===== src/rtl/snp_req_handler.sv =====
// snp_req_handler
// Snoop request front end for the L1 array. It accepts one bus snoop at a time and looks up
// the direct-mapped tag/state/data array. It applies the MESI snoop transition, writes the new
// state back, and returns a snoop response carrying block data on a dirty/exclusive hit.
// Build option: define SNP_FAST_MISS_EN to send misses from LOOKUP straight to RESP.

`ifndef SUREQ_RD
`define SUREQ_RD 2'd0
`endif
`ifndef SUREQ_RFO
`define SUREQ_RFO 2'd1
`endif
`ifndef SUREQ_INV
`define SUREQ_INV 2'd2
`endif
`ifndef SDRSP_OKAY
`define SDRSP_OKAY 2'd0
`endif
`ifndef SDRSP_INV
`define SDRSP_INV 2'd1
`endif
// MESI encodings: bit 0 marks the states that own the only valid copy (E, M)
`ifndef INVALID
`define INVALID 3'd0
`endif
`ifndef EXCLUSIVE
`define EXCLUSIVE 3'd1
`endif
`ifndef SHARED
`define SHARED 3'd2
`endif
`ifndef MODIFIED
`define MODIFIED 3'd3
`endif

module snp_req_handler #(
    parameter int unsigned ADDR_WIDTH  = 32,
    parameter int unsigned INDEX_WIDTH = 6,
    parameter int unsigned BLK_WIDTH   = 512,
    localparam int unsigned OFFSET_W   = $clog2(BLK_WIDTH / 8),
    localparam int unsigned TAG_W      = ADDR_WIDTH - INDEX_WIDTH - OFFSET_W
) (
    input  logic                   clk,
    input  logic                   rst,
    input  logic                   sureq_valid,
    output logic                   sureq_ready,
    input  logic [1:0]             sureq_op,
    input  logic [ADDR_WIDTH-1:0]  sureq_addr,
    input  logic                   cpu_lock,
    output logic                   arr_rd_en,
    output logic [INDEX_WIDTH-1:0] arr_idx,
    input  logic [TAG_W-1:0]       arr_rd_tag,
    input  logic [2:0]             arr_rd_st,
    input  logic [BLK_WIDTH-1:0]   arr_rd_data,
    output logic                   arr_wr_en,
    output logic [2:0]             arr_wr_st,
    output logic                   sdrsp_valid,
    input  logic                   sdrsp_ready,
    output logic [1:0]             sdrsp_rsp,
    output logic [BLK_WIDTH-1:0]   sdrsp_data
);

    typedef enum logic [1:0] {
        StIdle,
        StLookup,
        StUpdate,
        StResp
    } state_t;

    state_t                 r_state;
    logic [1:0]             r_op;
    logic [TAG_W-1:0]       r_tag;
    logic [INDEX_WIDTH-1:0] r_idx;
    logic                   r_hit;
    logic [2:0]             r_cur;
    logic [2:0]             r_next;
    logic                   r_rsp_valid;
    logic [1:0]             r_rsp;
    logic [BLK_WIDTH-1:0]   r_data;

    logic                   w_ready;
    logic                   w_accept;
    logic [INDEX_WIDTH-1:0] w_req_idx;
    logic [TAG_W-1:0]       w_req_tag;
    logic                   w_hit;
    logic [2:0]             w_cur;
    logic                   w_okay;
    logic [2:0]             w_next;
    logic                   w_unused_offset;

    // Address split; the block offset does not take part in a snoop lookup
    assign w_req_idx       = sureq_addr[OFFSET_W +: INDEX_WIDTH];
    assign w_req_tag       = sureq_addr[ADDR_WIDTH-1 -: TAG_W];
    assign w_unused_offset = ^sureq_addr[OFFSET_W-1:0];

    // Acceptance is gated by reset as well so ready stays low while rst is held
    assign w_ready  = (r_state == StIdle) && !cpu_lock && !rst;
    assign w_accept = w_ready && sureq_valid;

    // Lookup result, valid while in LOOKUP (array data arrives one cycle after the read)
    assign w_hit  = (arr_rd_tag == r_tag) && (arr_rd_st != `INVALID);
    assign w_cur  = w_hit ? arr_rd_st : `INVALID;
    assign w_okay = w_hit && w_cur[0] && ((r_op == `SUREQ_RD) || (r_op == `SUREQ_RFO));

    // MESI snoop transition: reads demote to SHARED, ownership/invalidate requests evict
    always_comb begin
        w_next = w_cur;
        case (r_op)
            `SUREQ_RD:  w_next = `SHARED;
            `SUREQ_RFO: w_next = `INVALID;
            `SUREQ_INV: w_next = `INVALID;
            default:    w_next = w_cur;
        endcase
    end

    // Request sequencing: IDLE -> LOOKUP -> UPDATE -> RESP, with registered response payload
    always_ff @(posedge clk or posedge rst) begin
        if (rst) begin
            r_state     <= StIdle;
            r_op        <= `SUREQ_RD;
            r_tag       <= '0;
            r_idx       <= '0;
            r_hit       <= 1'b0;
            r_cur       <= `INVALID;
            r_next      <= `INVALID;
            r_rsp_valid <= 1'b0;
            r_rsp       <= `SDRSP_INV;
            r_data      <= '0;
        end else begin
            case (r_state)
                StIdle: begin
                    if (w_accept) begin
                        r_op    <= sureq_op;
                        r_tag   <= w_req_tag;
                        r_idx   <= w_req_idx;
                        r_state <= StLookup;
                    end
                end
                StLookup: begin
                    r_hit  <= w_hit;
                    r_cur  <= w_cur;
                    r_next <= w_next;
                    r_rsp  <= w_okay ? `SDRSP_OKAY : `SDRSP_INV;
                    r_data <= w_okay ? arr_rd_data : '0;
`ifdef SNP_FAST_MISS_EN
                    // A miss never writes, so it can skip the write slot entirely
                    if (!w_hit) begin
                        r_rsp_valid <= 1'b1;
                        r_state     <= StResp;
                    end else begin
                        r_state <= StUpdate;
                    end
`else
                    r_state <= StUpdate;
`endif
                end
                StUpdate: begin
                    r_rsp_valid <= 1'b1;
                    r_state     <= StResp;
                end
                StResp: begin
                    if (sdrsp_ready) begin
                        r_rsp_valid <= 1'b0;
                        r_rsp       <= `SDRSP_INV;
                        r_data      <= '0;
                        r_state     <= StIdle;
                    end
                end
                default: begin
                    r_state <= StIdle;
                end
            endcase
        end
    end

    // Array port: index comes straight from the request on the accept cycle, then is held
    assign sureq_ready = w_ready;
    assign arr_rd_en   = w_accept;
    assign arr_idx     = w_accept ? w_req_idx : r_idx;
    assign arr_wr_en   = (r_state == StUpdate) && r_hit && (r_next != r_cur);
    assign arr_wr_st   = r_next;

    // Response channel is driven purely from registers, so payload is stable while waiting
    assign sdrsp_valid = r_rsp_valid;
    assign sdrsp_rsp   = r_rsp;
    assign sdrsp_data  = r_data;

endmodule


===== config.mk =====
export PLATFORM = ihp-sg13g2
export DESIGN_NAME = snp_req_handler
export DESIGN_NICKNAME = d
export VERILOG_FILES = /design/src/rtl/snp_req_handler.sv
export SDC_FILE = /design/constraint.sdc
export NUM_CORES = 1
export LEC_CHECK = 0
export ABC_AREA = 0
export BUFFER_PORTS_ARGS = -buffer_cell sg13g2_buf_2
export CORE_AREA = 18 18 361 364
export DETAILED_ROUTE_END_ITERATION = 16
export DIE_AREA = 0 0 379 382
export PLACE_DENSITY = 0.77
export SLEW_MARGIN = 25
export SYNTH_ARGS = -nofsm -noshare
export SYNTH_HDL_FRONTEND = slang
export SYNTH_SLANG_ARGS = --single-unit

===== constraint.sdc =====
create_clock -name clk -period 11.3 [get_ports clk]
set_clock_uncertainty 0.15 [all_clocks]
set_input_delay 0 -clock clk [delete_from_list [all_inputs] [get_ports clk]]
set_output_delay 0 -clock clk [all_outputs]
set_load 0.02 [all_outputs]

===== ihp-sg13g2_excerpts/config.mk =====
# Excerpt of ihp-sg13g2/config.mk
# The design's config.mk overrides what is set with ?=.
export DONT_USE_CELLS += \
sg13g2_lgcp_1 \
sg13g2_sighold \
sg13g2_slgcp_1 \
sg13g2_dfrbp_2
export IO_PLACER_V ?= Metal2
export IO_PLACER_H ?= Metal3
export CORE_MARGIN ?= 17.5
export PLACE_DENSITY ?= 0.65
export MIN_ROUTING_LAYER    ?= Metal2
export MAX_ROUTING_LAYER    ?= Metal5

===== ihp-sg13g2_excerpts/tech.lef =====
# Excerpt of ihp-sg13g2/lef/sg13g2_tech.lef
LAYER Metal1
  TYPE ROUTING ;
  DIRECTION HORIZONTAL ;
  PITCH 0.42 ;
  WIDTH 0.16 ;
END Metal1
LAYER Metal2
  TYPE ROUTING ;
  DIRECTION VERTICAL ;
  PITCH 0.48 ;
  WIDTH 0.20 ;
END Metal2
LAYER Metal3
  TYPE ROUTING ;
  DIRECTION HORIZONTAL ;
  PITCH 0.42 ;
  WIDTH 0.20 ;
END Metal3
LAYER Metal4
  TYPE ROUTING ;
  DIRECTION VERTICAL ;
  PITCH 0.48 ;
  WIDTH 0.20 ;
END Metal4
LAYER Metal5
  TYPE ROUTING ;
  DIRECTION HORIZONTAL ;
  PITCH 0.42 ;
  WIDTH 0.20 ;
END Metal5
# Excerpt of ihp-sg13g2/lef/sg13g2_stdcell.lef
SITE CoreSite
  CLASS CORE ;
  SIZE 0.48 BY 3.78 ;
END CoreSite

===== ihp-sg13g2_excerpts/setRC.tcl =====
# Excerpt of ihp-sg13g2/setRC.tcl
# kohm/um and pF/um, for estimates until the routed wires are extracted.
set_layer_rc -layer Metal2 -resistance 2.53519E-03 -capacitance 1.69121E-04
set_layer_rc -layer Metal3 -resistance 1.54329E-03 -capacitance 1.82832E-04
set_layer_rc -layer Metal4 -resistance 6.31424E-04 -capacitance 1.66454E-04
set_layer_rc -layer Metal5 -resistance 6.84051E-04 -capacitance 8.57431E-05
set_wire_rc -signal -resistance 2.07259E-03 -capacitance 1.73072E-04
set_wire_rc -clock -resistance 2.48603E-03 -capacitance 1.44812E-04

===== ihp-sg13g2_excerpts/cells.lib =====
/* Parts of the Liberty data used for synthesis and timing (excerpt, values as in the source).
   Cells: for some kinds of gate, the type with the most total area after synthesis of the first
   run. Some cells of the worst setup path after layout of the first run are included. Some of that
   path's arcs have their delay table, in full. Of an arc's conditions, only those that set its
   delay on the path are kept. The other tables are samples, cut to their first index points. Other
   cells, attributes and tables are omitted. */
/* ihp-sg13g2/lib/sg13g2_stdcell_typ_1p20V_25C.lib */
library (sg13g2_stdcell_typ_1p20V_25C) {
  delay_model : table_lookup;
  capacitive_load_unit (1,pf);
  leakage_power_unit : "1pW";
  time_unit : "1ns";
  voltage_unit : "1V";
  nom_temperature : 25;
  nom_voltage : 1.2;
  operating_conditions (sg13g2_stdcell_typ_1p20V_25C) {
    process : 1;
    temperature : 25;
    voltage : 1.2;
  }
  power_lut_template (POWER_7x7ds1) {
    variable_1 : input_transition_time;
    variable_2 : total_output_net_capacitance;
  }
  lu_table_template (TIMING_DELAY_7x7ds1) {
    variable_1 : input_net_transition;
    variable_2 : total_output_net_capacitance;
  }
  power_lut_template (passive_POWER_7x1ds1) {
    variable_1 : input_transition_time;
  }
  cell (sg13g2_and2_1) {
    area : 9.072;
    cell_leakage_power : 137.61;
    pin (X) {
      direction : "output";
      function : "(A*B)";
    }
    pin (A) {
      direction : "input";
      capacitance : 0.00254256;
      rise_capacitance : 0.00254437;
      fall_capacitance : 0.00254074;
    }
    pin (B) {
      direction : "input";
      capacitance : 0.00253612;
      rise_capacitance : 0.0025895;
      fall_capacitance : 0.00248274;
    }
  }
  cell (sg13g2_dfrbpq_1) {
    area : 48.9888;
    cell_leakage_power : 510.516;
    pin (Q) {
      direction : "output";
      function : "IQ";
      timing () {
        related_pin : "CLK";
        timing_sense : non_unate;
        timing_type : rising_edge;
        cell_fall (TIMING_DELAY_7x7ds1) {
          index_1 ("0.0186, 0.0966, 0.174, 0.3294, 0.6408, 1.263, 2.5074");
          index_2 ("0.001, 0.0234, 0.039, 0.0648, 0.108, 0.18, 0.3");
          values ( \
            "0.154285, 0.209118, 0.243731, 0.300859, 0.396453, 0.555453, 0.820278", \
            "0.191894, 0.246853, 0.281603, 0.338701, 0.434144, 0.593605, 0.857955", \
            "0.217177, 0.272107, 0.306819, 0.363899, 0.459339, 0.618299, 0.883161", \
            "0.253708, 0.308658, 0.343414, 0.400468, 0.495945, 0.654813, 0.919667", \
            "0.304544, 0.359502, 0.394272, 0.451322, 0.546755, 0.705678, 0.97054", \
            "0.373717, 0.428682, 0.463415, 0.520528, 0.615938, 0.774976, 1.03977", \
            "0.460282, 0.51517, 0.549932, 0.607023, 0.702482, 0.861511, 1.12629" \
          );
        }
      }
    }
    pin (CLK) {
      direction : "input";
      capacitance : 0.00276968;
      rise_capacitance : 0.00296935;
      fall_capacitance : 0.00253673;
      internal_power () {
        rise_power (passive_POWER_7x1ds1) {
          index_1 ("0.0186, 0.0966, 0.174");
          values ( \
            "0.0110468, 0.0106605, 0.0106869" \
          );
        }
      }
    }
    pin (D) {
      direction : "input";
      capacitance : 0.00141962;
      rise_capacitance : 0.00140953;
      fall_capacitance : 0.00142972;
    }
    pin (RESET_B) {
      direction : "input";
      capacitance : 0.00508666;
      rise_capacitance : 0.00509659;
      fall_capacitance : 0.00507838;
    }
    ff (IQ,IQN) {
      clear : "RESET_B'";
      clocked_on : "CLK";
      next_state : "D";
    }
  }
  cell (sg13g2_nand4_1) {
    area : 10.8864;
    cell_leakage_power : 91.5718;
    pin (Y) {
      direction : "output";
      function : "!(A*B*C*D)";
      internal_power () {
        related_pin : "D";
        rise_power (POWER_7x7ds1) {
          index_1 ("0.0186, 0.0966, 0.174");
          index_2 ("0.001, 0.0234, 0.039");
          values ( \
            "0.00263713, 0.00259477, 0.00259175", \
            "0.00240867, 0.00250077, 0.00244315", \
            "0.00243424, 0.00243788, 0.00246648" \
          );
        }
      }
    }
    pin (A) {
      direction : "input";
      capacitance : 0.00287103;
      rise_capacitance : 0.00290247;
      fall_capacitance : 0.00283958;
    }
    pin (B) {
      direction : "input";
      capacitance : 0.00301034;
      rise_capacitance : 0.00310698;
      fall_capacitance : 0.00291369;
    }
    pin (C) {
      direction : "input";
      capacitance : 0.00302907;
      rise_capacitance : 0.00313842;
      fall_capacitance : 0.00291972;
    }
    pin (D) {
      direction : "input";
      capacitance : 0.00299934;
      rise_capacitance : 0.00312127;
      fall_capacitance : 0.00287742;
    }
  }
  cell (sg13g2_o21ai_1) {
    area : 9.072;
    cell_leakage_power : 126.64;
    pin (Y) {
      direction : "output";
      function : "!((A1+A2)*B1)";
    }
    pin (A1) {
      direction : "input";
      capacitance : 0.00337155;
      rise_capacitance : 0.00346418;
      fall_capacitance : 0.00327892;
    }
    pin (A2) {
      direction : "input";
      capacitance : 0.0033406;
      rise_capacitance : 0.00352754;
      fall_capacitance : 0.00315366;
    }
    pin (B1) {
      direction : "input";
      capacitance : 0.00320963;
      rise_capacitance : 0.00329962;
      fall_capacitance : 0.00311964;
    }
  }
  cell (sg13g2_xor2_1) {
    area : 14.5152;
    pin (X) {
      direction : "output";
      function : "(A^B)";
      timing () {
        related_pin : "B";
        timing_sense : positive_unate;
        timing_type : combinational;
        when : "!A";
        cell_fall (TIMING_DELAY_7x7ds1) {
          index_1 ("0.0186, 0.0966, 0.174, 0.3294, 0.6408, 1.263, 2.5074");
          index_2 ("0.001, 0.0234, 0.039, 0.0648, 0.108, 0.18, 0.3");
          values ( \
            "0.0809645, 0.141876, 0.177067, 0.234528, 0.330408, 0.490294, 0.756544", \
            "0.112178, 0.174534, 0.210026, 0.267472, 0.363279, 0.522967, 0.78912", \
            "0.133433, 0.197358, 0.233275, 0.290774, 0.386687, 0.546587, 0.812502", \
            "0.163567, 0.230612, 0.266597, 0.324382, 0.420676, 0.5805, 0.846538", \
            "0.203263, 0.277128, 0.313833, 0.37142, 0.467291, 0.6271, 0.893498", \
            "0.253888, 0.337879, 0.376417, 0.43392, 0.530161, 0.689753, 0.955462", \
            "0.313236, 0.417072, 0.460775, 0.52154, 0.618794, 0.779204, 1.04564" \
          );
        }
      }
    }
    pin (A) {
      direction : "input";
      capacitance : 0.00574527;
      rise_capacitance : 0.00581365;
      fall_capacitance : 0.00567688;
    }
    pin (B) {
      direction : "input";
      capacitance : 0.00513561;
      rise_capacitance : 0.00521677;
      fall_capacitance : 0.00505445;
    }
  }
}

; ---- Word level (Yosys, flattened, before mapping)
; Cells that the tools add are included.
[classes]
n_eq_ne = 9
muxes = 14
n_reduce_logical = 21
[op_table]
columns = operator, count
row1 = $mux 512, 2
row2 = $pmux 512 s2, 1
row3 = $eq 20x20->1, 1
row4 = $logic_and 1x1->1, 8
row5 = $pmux 2 s4, 1
row6 = $reduce_and 2->1, 4
row7 = $eq 2x2->1 const B, 3
row8 = $mux 2, 3
row9 = $mux 6, 1
row10 = $pmux 3 s2, 1
row11 = $eq 2x1->1 const B, 2
row12 = $logic_not 2->1, 2
row13 = $ne 2x2->1 const B, 2
row14 = $pmux 2 s2, 1
row15 = $reduce_bool 2->1, 2
row16 = $mux 3, 1
row17 = $ne 3x3->1, 1
row18 = $reduce_bool 3->1, 1
row19 = $logic_not 1->1, 2
row20 = $mux 1, 2
row21 = $pmux 1 s2, 1
row22 = $reduce_or 2->1, 1
row23 = $logic_or 1x1->1, 1
[word_totals]
register_bits = 552
inputBits = 574
output_inout_bits = 527

; ---- Depth between registers and ports, before layout
; Gate-level depths: netlist of the first run.
[logic_depth]
word_depth = 7
ltp_mapped = 9

; ---- Worst setup path before layout of the first run
; No wires, ideal clock.
[synth_timing]
path_kind = register to register
startpoint = register r_state[1]
endpoint = register r_op[1]
setup_time_ns = 0.118
t_arrival_ns = 1.128
required_time_ns = 11.032
slack_ns = 9.904
path_stages_with_launch = 7
n_path_buf = 3
path_cell_list = dfrbpq_1 buf_16 nor4_1 nand2_1 buf_4 buf_4 mux2_1
[synth_via]
elab_chain_len = 5
[synth_rtl]
columns = element, line
row1 = start: declaration, 70  ; state_t r_state;
row2 = start signal: assignment, 119  ; r_state <= StIdle;
row3 = start signal: assignment, 136  ; r_state <= StLookup;
row4 = start signal: assignment, 154  ; r_state <= StUpdate;
row5 = $logic_not 2->1, 97  ; assign w_ready = (r_state == StIdle) && !cpu_lock && !rst;
row6 = $logic_and 1x1->1 (2 in series), 97
row7 = named net sureq_ready, 46  ; output logic sureq_ready,
row8 = $logic_and 1x1->1, 98  ; assign w_accept = w_ready && sureq_valid;
row9 = $reduce_and 2->1 (no source line), -
row10 = end signal: assignment, 120  ; r_op <= `SUREQ_RD;
row11 = end signal: assignment, 133  ; r_op <= sureq_op;
row12 = end: declaration, 71  ; logic [1:0] r_op;
; The timed path passes the listed nets, and every way through them passes these cells.
; A chain may end at the register's enable or synchronous reset.

; ---- Worst setup path after layout of the first run
[layout_timing]
startpoint = register r_tag[16]
endpoint = register r_data[60], in the netlist sdrsp_data[60]
[layout_via]
elab_chain_len = 7
[layout_rtl]
columns = element, line
row1 = start: declaration, 72  ; logic [TAG_W-1:0] r_tag;
row2 = start signal: assignment, 134  ; r_tag <= w_req_tag;
row3 = $eq 20x20->1 (*), 101  ; assign w_hit = (arr_rd_tag == r_tag) && (arr_rd_st != `INVALID);
row4 = $logic_and 1x1->1 (*), 101
row5 = $mux 3 (no source line), -
row6 = $logic_and 1x1->1 (*) (2 in series), 103  ; assign w_okay = w_hit && w_cur[0] && ((r_op == `SUREQ_RD) || (r_op == `SUREQ_RFO));
row7 = $mux 512 (*), 144  ; r_data <= w_okay ? arr_rd_data : '0;
row8 = $pmux 512 s2 (*), 130  ; case (r_state)
row9 = end signal: assignment, 144
row10 = end: declaration, 79  ; logic [BLK_WIDTH-1:0] r_data;
; Every way passes the cells marked *; elsewhere a longest branch is shown, timed or not.

; ---- Cells and area after synthesis of the first run, for the excerpt's cell types
[synth_cells_by_type]
columns = cell_type, count, total_area_um2
row1 = dfrbpq_1, 551, 26992.8
row2 = nand4_1, 520, 5660.9
row3 = o21ai_1, 521, 4726.5
row4 = and2_1, 516, 4681.2
row5 = xor2_1, 18, 261.3
row6 = types not in the excerpt (23), 946, 11648.4
row7 = all cells, 3072, 53971.1

; ---- Worst setup path after layout of the first run, arc by arc
; With extracted wires. A load is pins plus wire; the timer also models wire resistance, so a delay can differ from the table's value at that load.
[layout_path_start]
path_kind = register to register
launch_clk_at_ns = 0.3522
[layout_path_arcs]
columns = cell_type, arc, edges, input_wire_delay_ns, input_transition_ns, load_pF, arc_delay_ns
row1 = dfrbpq_1, CLK->Q, rise->fall, 0.0000, 0.0264, 0.0218, 0.2086
row2 = xor2_1, B->X, fall->fall, 0.0006, 0.0746, 0.0099, 0.1280
row3 = nor4_1, C->Y, fall->rise, 0.0002, 0.0846, 0.0070, 0.1896
row4 = nand4_1, D->Y, rise->fall, 0.0001, 0.1751, 0.0497, 0.5201
row5 = buf_1, A->X, fall->fall, 0.0013, 0.5602, 0.0438, 0.2707
row6 = buf_1, A->X, fall->fall, 0.0004, 0.1445, 0.0522, 0.2188
row7 = buf_1, A->X, fall->fall, 0.0021, 0.1665, 0.0371, 0.1920
row8 = buf_1, A->X, fall->fall, 0.0003, 0.1211, 0.0229, 0.1474
row9 = buf_1, A->X, fall->fall, 0.0002, 0.0790, 0.0399, 0.1708
row10 = buf_1, A->X, fall->fall, 0.0008, 0.1286, 0.0234, 0.1508
row11 = buf_1, A->X, fall->fall, 0.0002, 0.0795, 0.0362, 0.1630
row12 = buf_1, A->X, fall->fall, 0.0006, 0.1176, 0.0347, 0.1728
row13 = buf_1, A->X, fall->fall, 0.0006, 0.1133, 0.0322, 0.1660
row14 = buf_1, A->X, fall->fall, 0.0008, 0.1059, 0.0433, 0.1888
row15 = o21ai_1, A1->Y, fall->rise, 0.0010, 0.1392, 0.0150, 0.2094
[layout_path_end]
t_arrival_ns = 3.4584
required_time_ns = 11.3181
slack_ns = 7.8597

==> flow_summary_export.csv, run 1 <==
group,metric,value,unit
outcome,status,"finished, violations left",
outcome,violations,"fanout limit",
synth,syn_area,54000,um^2
layout,layout-area-overhead-vs-synth,39.7,%
clock_network,cts_made_buffers,86,
floorplan,ios,1101,
grt,grt_pass1_wl,269000,um
clock_network,h-tree-depth,4,
worst_setup_path,reg2reg_depth,14,
clock_network,cts_sinks,551,
floorplan,core,118000,um^2
sta,report.final.slew_viol_count,0,
routing,antenna_left,0,
sta,hold_viol,0,
placement,hpwlAfterDp,131000,um
sta,drv_fanout,2,
sta,fin_tns_setup,0,ps
power,sequentialPowerShare,0.472,
sta,max_freq,0.291,GHz
clock_network,cts_tree,"built",
worst_setup_path,end_kind,"register",
floorplan,n_tap_cell,0,
worst_setup_path,ff2ff_setup_slack,7860,ps
worst_setup_path,required,11320,ps
job,maxCapViolCount,0,
sta,rsz0062_at_grt,"false",
synth,synth_fp_nets,3646,
power,p_int,4.39,mW
power,powerDensity,77.0,nW/um^2
power,switching_share,0.243,
clock_network,clock-root-buffer,"buf_16",
synth,yosysUniqueCellTypes,28,
placement,port_buffers,1093,
grt,grt.overflow.total,0,
placement,pre_cts_ws,8120,ps
synth,yosys_register_bits,551,
worst_setup_path,crit_start,"r_tag[16]",
synth,yosysWarnings,1,
worst_setup_path,crit_type,"reg2reg",
clock_network,postCtsResizedCells,0,
power,p_leak,3430,nW
worst_setup_path,crit_end,"sdrsp_data[60]",
hold_path,min_path_type,"in2out",
power,pwr-share-comb,0.204,
grt,grt_pass1_vias,32400,
synth,synth_top_cell_area_share,0.500,
grt,grtUsageTotal,0.163,
clock_network,cts_hold_buf,578,
power,pwr-share-clk,0.323,
sta,setup_viol,0,
worst_setup_path,critPathLaunchType,"register",
synth,yosysTopAreaCell,"dfrbpq_1",
routing,drt_iter0_drc,3625,
power,switching_power,1.41,mW
sta,fin_ws,7860,ps
floorplan,start_util,0.458,
sta,max_slew_margin,0.737,
worst_setup_path,arrival,3460,ps
grt,grt_antenna_before_repair,1,
power,p_total,5.80,mW
layout,drive_above_1_share,0.234,
sta,period_share,0.304,
synth,ys_seq_area_frac,0.500,
grt,grt_max_degree,17,
worst_setup_path,timing.rr.start,"r_tag[16]",
worst_setup_path,timing.rr.end,"sdrsp_data[60]",
power,vdd_ir_drop_max,0.00165,V
routing,wl_per_cell,37.4,um
layout,regArea,27000,um^2
worst_setup_path,crit_fanout,8,
sta,hold_ws,93.7,ps
floorplan,rows,91,
clock_network,clock_path_buffers,3,
clock_network,insertion_delay,350,ps
floorplan,fp.dieH,382,um
clock_network,clk_pin_slew,30,ps
sta,tightest_slew,660,ps
synth,synth_area_leaders,"dfrbpq_1 (50%), nand4_1 (10%), o21ai_1 (8.8%)",
routing,vias,34400,
synth,synthCells,3072,
floorplan,dieWidth,379,um
routing,via_per_inst,6.75,
layout,multi_input_area,20000,um^2
clock_network,postCtsSetupBuffers,0,
placement,place.gp.congestion,0.640,
routing,drc_errors,0,
routing,firstDrtPassIters,5,
layout,fin_nets,5661,
layout,nFillCells,5169,
sta,post-route-min-period,3440,ps
routing,routed_wl,191000,um
floorplan,fp.dieArea,145000,um^2
synth,syn_area_per_cell,17.6,um^2
cells in the mapped netlist (all sizes together):
cell type,n
dfrbpq,551
nand2,522
o21ai,521
nand4,520
and2,516
buf,356
mux2,34
xor2,18
inv,9
nor4,5
nand3,3
xnor2,3
a221oi,2
nand2b,2
nor2,2
nor3,2
a21o,1
a21oi,1
a22oi,1
and3,1
nor2b,1
tielo,1
worst max-delay path: stages (launching register included):
cell and delay (ps):
dfrbpq_1 210, xor2_1 130, nor4_1 190, nand4_1 520, buf_1 270, buf_1 220, buf_1 190, buf_1 150
buf_1 170, buf_1 150, buf_1 160, buf_1 170, buf_1 170, buf_1 190, o21ai_1 210
routing by layer:
layer   global-route usage  vias up  wire, um
Metal5             0.00263        -      1540
Metal4              0.0343      127     24400
Metal3               0.232     2767     76600
Metal2               0.403    16300     88400
Metal1                   -    15200         -
flip-flops by register name (all words and copies together) (netlist names):
signal,count
r_state,2
r_hit,1
sdrsp_valid,1
sdrsp_rsp,1
r_idx,6
r_cur,3
r_tag,20
sdrsp_data,512
r_op,2
arr_wr_st,3
layout by cell type (no fill, tap or decap), drive strengths merged:
master / synthesis / routed
a21o: 1 / 1
a21oi: 1 / 1
a221oi: 2 / 2
a22oi: 1 / 1
and2: 516 / 516
and3: 1 / 1
antennanp: 0 / 1
buf: 356 / 1788
dfrbpq: 551 / 551
dlygate4sd3: 0 / 592
inv: 9 / 10
mux2: 34 / 34
nand2: 522 / 522
nand2b: 2 / 2
nand3: 3 / 3
nand4: 520 / 520
nor2: 2 / 2
nor2b: 1 / 1
nor3: 2 / 2
nor4: 5 / 5
o21ai: 521 / 521
tielo: 1 / 1
xnor2: 3 / 3
xor2: 18 / 18
area by class of cell:
cell class / count / share of cell area
antenna: 1 / 0.0000722
timing repair buffer: 2283 / 0.317
multi-input combinational: 2155 / 0.266
clock inverter: 1 / 0.0000722
sequential: 551 / 0.358
inverter: 9 / 0.000650
clock buffer: 97 / 0.0584
tie: 1 / 0.0000962
logic make-up after synthesis:
group / share of synthesized area
AO/OA/AOI/OAI: 0.0887
XOR/XNOR: 0.00565
buffers and inverters: 0.129
flip-flops: 0.500
multiplexers: 0.0114
other: 0.000134
AND/OR/NAND/NOR: 0.265
power groups by stage:
stage	combinational, mW	clock [mW]	sequential, mW
2_1_floorplan	1.00	0	2.82
3_3_place_gp	0.939	0	2.75
3_5_place_dp	0.960	0	2.76
4_1_cts	1.10	1.86	2.74
5_1_grt	1.26	1.95	2.74
6_report	1.19	1.88	2.74
worst min path at each step:
stage | start | end | slack (ps) | cells past startpoint
finish | cpu_lock | sureq_ready | 90 | 3
global route | arr_rd_st[1] | r_cur[1] | 2 | 4
CTS | sureq_addr[22] | r_tag[10] | 0.05 | 3
detailed placement | sureq_addr[29] | r_tag[17] | 40 | 2
global placement | sureq_addr[25] | r_tag[13] | 40 | 2
floorplan | rst | sureq_ready | -90 | 1
through the flow:
stage | cell area (um^2) | utilization | instances
after floorplan | 54000 | - | 3072
after global placement | 61300 | 0.520 | 4407
after detailed placement | 61300 | 0.520 | 4407
after global routing | 75400 | 0.640 | 5097
after CTS | 75200 | 0.638 | 5083
final | 75400 | 0.640 | 5098
(Power assumes the default switching activity.)
==> run 2, diff against run 1 <==
--- a/config.mk
+++ b/config.mk
@@ -7,10 +7,9 @@
 export LEC_CHECK = 0
 export ABC_AREA = 0
 export BUFFER_PORTS_ARGS = -buffer_cell sg13g2_buf_2
-export CORE_AREA = 18 18 361 364
+export CORE_UTILIZATION = 47
 export DETAILED_ROUTE_END_ITERATION = 16
-export DIE_AREA = 0 0 379 382
-export PLACE_DENSITY = 0.77
+export PLACE_DENSITY = 0.81
 export SLEW_MARGIN = 25
 export SYNTH_ARGS = -nofsm -noshare
 export SYNTH_HDL_FRONTEND = slang
==> constraint.sdc (replaced) <==
create_clock -name clk -period 3.1 [get_ports clk]
set_clock_uncertainty 0.15 [all_clocks]
set_input_delay 0 -clock clk [delete_from_list [all_inputs] [get_ports clk]]
set_output_delay 0 -clock clk [all_outputs]
set_load 0.02 [all_outputs]
==> flow_summary_export.csv, run 2 (synthesis results as in run 1) <==
group,metric,value,unit
routing,antenna_left,0,
layout,final_common_cell,"buf_2",
sta,max_slew_margin,0.781,
floorplan,fp.dieArea,140000,um^2
routing,metal4RoutedLength,55600,um
power,sequentialPowerShare,0.451,
layout,fin_nets,5924,
layout,stdcell_area,79500,um^2
placement,placed_cell_area,61700,um^2
power,vdd_ir_drop_max,0.0145,V
floorplan,n_tap_cell,0,
floorplan,rows,89,
worst_setup_path,cpPeakStageDelay,450,ps
sta,report.final.slew_viol_count,0,
layout,final_cell_count_no_fill,5360,
sta,max_freq,0.337,GHz
worst_setup_path,required,3150,ps
routing,routed_wl,248000,um
routing,wl_per_cell,46.3,um
placement,hpwlAfterDp,130000,um
power,switching_power,5.89,mW
placement,dp_cells,4442,
layout,antenna_cells,0,
grt,grt_max_degree,17,
floorplan,ios,1101,
clock_network,insertion_delay,370,ps
routing,firstDrtPassIters,6,
grt,grt_antenna_before_repair,1,
worst_setup_path,crit_fanout,8,
worst_setup_path,cp_common_cell,"buf_1",
grt,grt_pass1_vias,33600,
floorplan,fp.dieH,374,um
sta,post-route-min-period,2970,ps
routing,drt_iter0_drc,5818,
worst_setup_path,critPathLaunchType,"register",
worst_setup_path,crit_family,"buffers and inverters",
routing,wl_metal2,101000,um
grt,grtUsageTotal,0.180,
sta,setup_viol,0,
power,p_int,16.3,mW
outcome,violations,"fanout limit",
clock_network,clock_path_buffers,3,
power,pwr-share-clk,0.319,
clock_network,postCtsSetupBuffers,0,
routing,via_per_inst,7.65,
routing,vias,41000,
routing,drc_errors,0,
worst_setup_path,end_kind,"register",
outcome,status,"finished, violations left",
grt,grt.overflow.total,0,
clock_network,cts_tree,"built",
sta,tightest_slew,549,ps
power,powerDensity,279,nW/um^2
grt,grt_pass1_wl,284000,um
worst_setup_path,arrival,3020,ps
placement,port_buffers,1093,
power,pwr-share-comb,0.230,
hold_path,min_path_type,"in2out",
power,switching_share,0.266,
sta,fin_tns_setup,0,ps
layout,final_cell_mix,"buf_2 (1,106), dlygate4sd3_1 (820), buf_1 (607)",
floorplan,dieWidth,374,um
layout,layout-area-overhead-vs-synth,47.4,%
sta,rsz0062_at_grt,"false",
clock_network,clock-root-buffer,"buf_16",
placement,place.gp.congestion,0.636,
sta,hold_viol,0,
layout,nFillCells,4065,
clock_network,h-tree-depth,4,
worst_setup_path,ff2ff_setup_slack,130,ps
worst_setup_path,critPathBufInv,7,
floorplan,core,114000,um^2
job,maxCapViolCount,0,
floorplan,start_util,0.474,
clock_network,cts_sinks,551,
clock_network,cts_made_buffers,86,
power,p_leak,3110,nW
worst_setup_path,crit_type,"reg2reg",
worst_setup_path,critPathSlowestCell,"dlygate4sd3_1",
layout,largest_reg_flops,512,
sta,drv_fanout,1,
worst_setup_path,worstPathCellList,"xor2_1, a221oi_1, dlygate4sd3_1, nand4_1, buf_4, dlygate4sd3_1, buf_1, buf_1, buf_1, buf_1, o21ai_1",
routing,wl_metal3,86500,um
sta,period_share,0.957,
layout,drive_above_1_share,0.228,
clock_network,clk_pin_slew,30,ps
run 2: changes by cell type in the layout (fill, tap and decap cells not counted), sizes merged:
| cell | change |
|---|---|
| dlygate4sd3 | +228 |
| buf | +35 |
| antennanp | -1 |
run 2: per-stage QoR:
| step | hold slack (ps) | worst slack [ps] | util | total power, mW |
|---|---|---|---|---|
| final | 106 | 132 | 0.699 | 22.2 |
| after global routing | -18.7 | 125 | 0.699 | 22.5 |
| after CTS | 3.36 | 823 | 0.660 | 20.8 |
| after detailed placement | 45.2 | 983 | 0.542 | 13.7 |
| after global placement | 43.3 | 1040 | 0.542 | 13.6 |
| after floorplan | -85.5 | 383 | - | 13.7 |
run 2: worst reg2reg max path, stage delays in order (launching register included):
cell	delay [ps]
dfrbpq_1	200
xor2_1	120
a221oi_1	140
dlygate4sd3_1	450
nand4_1	160
buf_4	160
dlygate4sd3_1	420
buf_1	150
buf_1	190
buf_1	200
buf_1	220
o21ai_1	230
run 2: worst paths after layout:
| kind | startpoint | to | depth (start not counted) |
|---|---|---|---|
| worst max-delay path | r_tag[9] | sdrsp_data[247] | 11 |
| worst min-delay path | cpu_lock | sureq_ready | 3 |
| worst max register to register | r_tag[9] | sdrsp_data[247] | 11 |
| worst min register to register | sdrsp_data[354] | sdrsp_data[354] | 2 |
| max in group asynchronous | rst | sdrsp_data[212] | 9 |
| min in group asynchronous | rst | sdrsp_data[231] | 4 |
run 2: layer usage:
metal	track usage	share of wire
Metal5	0.00216	0.020
Metal4	0.0523	0.22
Metal3	0.249	0.35
Metal2	0.441	0.41
run 2: power groups by stage:
stage               Sequential [mW]  Clock (mW)  Combinational [mW]
floorplan                      10.1           0                3.65
global route                   10.0        7.28                5.25
global placement               10.0           0                3.55
finish                         10.0        7.08                5.09
CTS                            9.97        6.74                4.13
detailed placement             10.0           0                3.65
run 2: final cells by class:
class | instances | area, um^2 | share of cell area
flip-flops and latches | 551 | 27000 | 0.339
multi-input cells | 2155 | 20000 | 0.252
repair buffers | 2546 | 28100 | 0.353
inverters | 9 | 54.4 | 0.000684
clock inverters | 1 | 5.44 | 0.0000684
tie cells | 1 | 7.26 | 0.0000912
clock buffers | 97 | 4400 | 0.0553
run 2: what timing repair did:
item / CTS / global route
hold buffers: 551 / 269
hold endpoints to repair: 577 / 242
gates resized for setup: 0 / 0
setup endpoints to repair: 0 / 0
==> run 3, diff against run 2 <==
--- a/config.mk
+++ b/config.mk
@@ -9,6 +9,7 @@
 export BUFFER_PORTS_ARGS = -buffer_cell sg13g2_buf_2
 export CORE_UTILIZATION = 47
 export DETAILED_ROUTE_END_ITERATION = 16
+export MAX_ROUTING_LAYER = Metal4
 export PLACE_DENSITY = 0.81
 export SLEW_MARGIN = 25
 export SYNTH_ARGS = -nofsm -noshare
==> flow_summary_export.csv, run 3 (synthesis results as in run 1) <==
group,metric,value,unit
routing,wl_metal2,102000,um
worst_setup_path,ff2ff_setup_slack,-7,ps
worst_setup_path,arrival,3150,ps
power,p_total,22.2,mW
layout,drive_above_1_share,0.227,
sta,report.final.slew_viol_count,0,
outcome,status,"finished, violations left",
job,maxCapViolCount,0,
worst_setup_path,end_kind,"register",
worst_setup_path,crit_end,"sdrsp_data[247]",
grt,grt_antenna_before_repair,0,
floorplan,fp.dieH,374,um
clock_network,clock_path_buffers,3,
placement,port_buffers,1093,
routing,metal4RoutedLength,56200,um
worst_setup_path,crit_start,"r_tag[9]",
floorplan,ios,1101,
clock_network,cts_sinks,551,
grt,grt.overflow.total,0,
floorplan,start_util,0.474,
sta,tightest_slew,584,ps
floorplan,fp.dieArea,140000,um^2
worst_setup_path,timing.rr.end,"sdrsp_data[247]",
layout,nFillCells,4063,
clock_network,clk_pin_slew,30,ps
routing,wl_metal3,92900,um
outcome,violations,"fanout limit, setup timing",
sta,hold_viol,0,
worst_setup_path,crit_family,"buffers and inverters",
sta,period_share,1.00,
routing,via_per_inst,7.75,
layout,layout-area-overhead-vs-synth,47.7,%
worst_setup_path,reg2reg_depth,11,
routing,vias,41600,
worst_setup_path,critPathLaunchType,"register",
clock_network,h-tree-depth,4,
worst_setup_path,timing.rr.start,"r_tag[9]",
routing,drt_iter0_drc,6751,
clock_network,cts_made_buffers,86,
floorplan,n_tap_cell,0,
power,p_leak,3100,nW
routing,wl_per_cell,46.7,um
routing,drc_errors,0,
worst_setup_path,crit_fanout,8,
routing,routed_wl,251000,um
layout,multi_input_area,20000,um^2
sta,fin_ws,-7.03,ps
sta,setup_viol,1,
worst_setup_path,crit_type,"reg2reg",
clock_network,insertion_delay,380,ps
worst_setup_path,cpPeakStageDelay,480,ps
layout,antenna_cells,0,
worst_setup_path,critPathBufInv,7,
worst_setup_path,worstPathCellList,"xor2_1, a221oi_1, dlygate4sd3_1, nand4_1, buf_4, dlygate4sd3_1, buf_1, buf_1, buf_1, buf_1, o21ai_1",
sta,max_slew_margin,0.767,
grt,grt_max_degree,17,
worst_setup_path,critPathSlowestCell,"dlygate4sd3_1",
clock_network,postCtsSetupBuffers,0,
placement,hpwlAfterDp,130000,um
grt,grt_pass1_wl,288000,um
layout,final_cell_mix,"buf_2 (1,106), dlygate4sd3_1 (832), buf_1 (607)",
worst_setup_path,required,3140,ps
sta,max_freq,0.322,GHz
sta,fin_tns_setup,-7.03,ps
floorplan,rows,89,
sta,post-route-min-period,3110,ps
grt,grtUsageTotal,0.249,
floorplan,dieWidth,374,um
hold_path,min_from,"cpu_lock",
sta,hold_ws,98.7,ps
clock_network,clock-root-buffer,"buf_16",
power,vdd_ir_drop_max,0.0149,V
worst_setup_path,cp_common_cell,"buf_1",
placement,place.gp.congestion,0.804,
layout,stdcell_area,79700,um^2
hold_path,min_path_type,"in2out",
layout,regArea,27000,um^2
floorplan,core,114000,um^2
clock_network,cts_tree,"built",
sta,drv_fanout,1,
layout,fin_nets,5936,
worst_setup_path,cp.depth,11,
placement,placed_cell_area,61700,um^2
layout,final_common_cell,"buf_2",
routing,firstDrtPassIters,10,
layout,largest_reg_flops,512,
routing,antenna_left,0,
grt,grt_pass1_vias,33900,
power,powerDensity,279,nW/um^2
## run 3: cell count changes in the layout (fill, tap and decap cells not counted)
cell | previous run | this run
dlygate4sd3_1 | 820 | 832
## run 3: how the worst min path moves through the flow
stage / to / depth (start not counted)
final: sureq_ready / 3
after global routing: sdrsp_data[314] / 5
after CTS: r_tag[2] / 3
after detailed placement: r_op[0] / 2
after global placement: r_tag[2] / 2
after floorplan: sureq_ready / 1
## run 3: area by class of cell
| class | instances | area share |
|---|---|---|
| Clock buffer | 97 | 0.0552 |
| Clock inverter | 1 | 0.0000683 |
| Inverter | 9 | 0.000683 |
| Multi-Input combinational cell | 2155 | 0.251 |
| Sequential cell | 551 | 0.339 |
| Tie cell | 1 | 0.0000910 |
| Timing Repair Buffer | 2558 | 0.354 |
## run 3: what timing repair did
action                                 CTS  global route
gates resized for setup                  0             0
hold buffers                           551           281
endpoints found under the hold margin  577           252
## run 3: through the flow
step,instances,setup WS [ps],util
2_1_floorplan,3072,383,-
3_3_place_gp,4442,1040,0.542
3_5_place_dp,4442,983,0.542
4_1_cts,5091,823,0.660
5_1_grt,5372,-44.9,0.700
6_report,5372,-7.03,0.700
## run 3: report_power, final
| part | internal [mW] | total (mW) | switching (mW) |
|---|---|---|---|
| Clock | 4.55 | 7.11 | 2.56 |
| Sequential | 9.88 | 10.0 | 0.122 |
| Combinational | 1.87 | 5.11 | 3.24 |
## run 3: routing by layer
layer,up-vias,track usage,share of wire
Metal1,15800,-,-
Metal2,19500,0.452,0.41
Metal3,6348,0.253,0.37
Metal4,0,0.0428,0.22
Metal5,-,-,0
## run 3: worst reg2reg max path, stage by stage (launching register included)
cell and delay (ps):
dfrbpq_1 200, xor2_1 120, a221oi_1 140, dlygate4sd3_1 440, nand4_1 160, buf_4 170
dlygate4sd3_1 480, buf_1 150, buf_1 200, buf_1 220, buf_1 240, o21ai_1 260
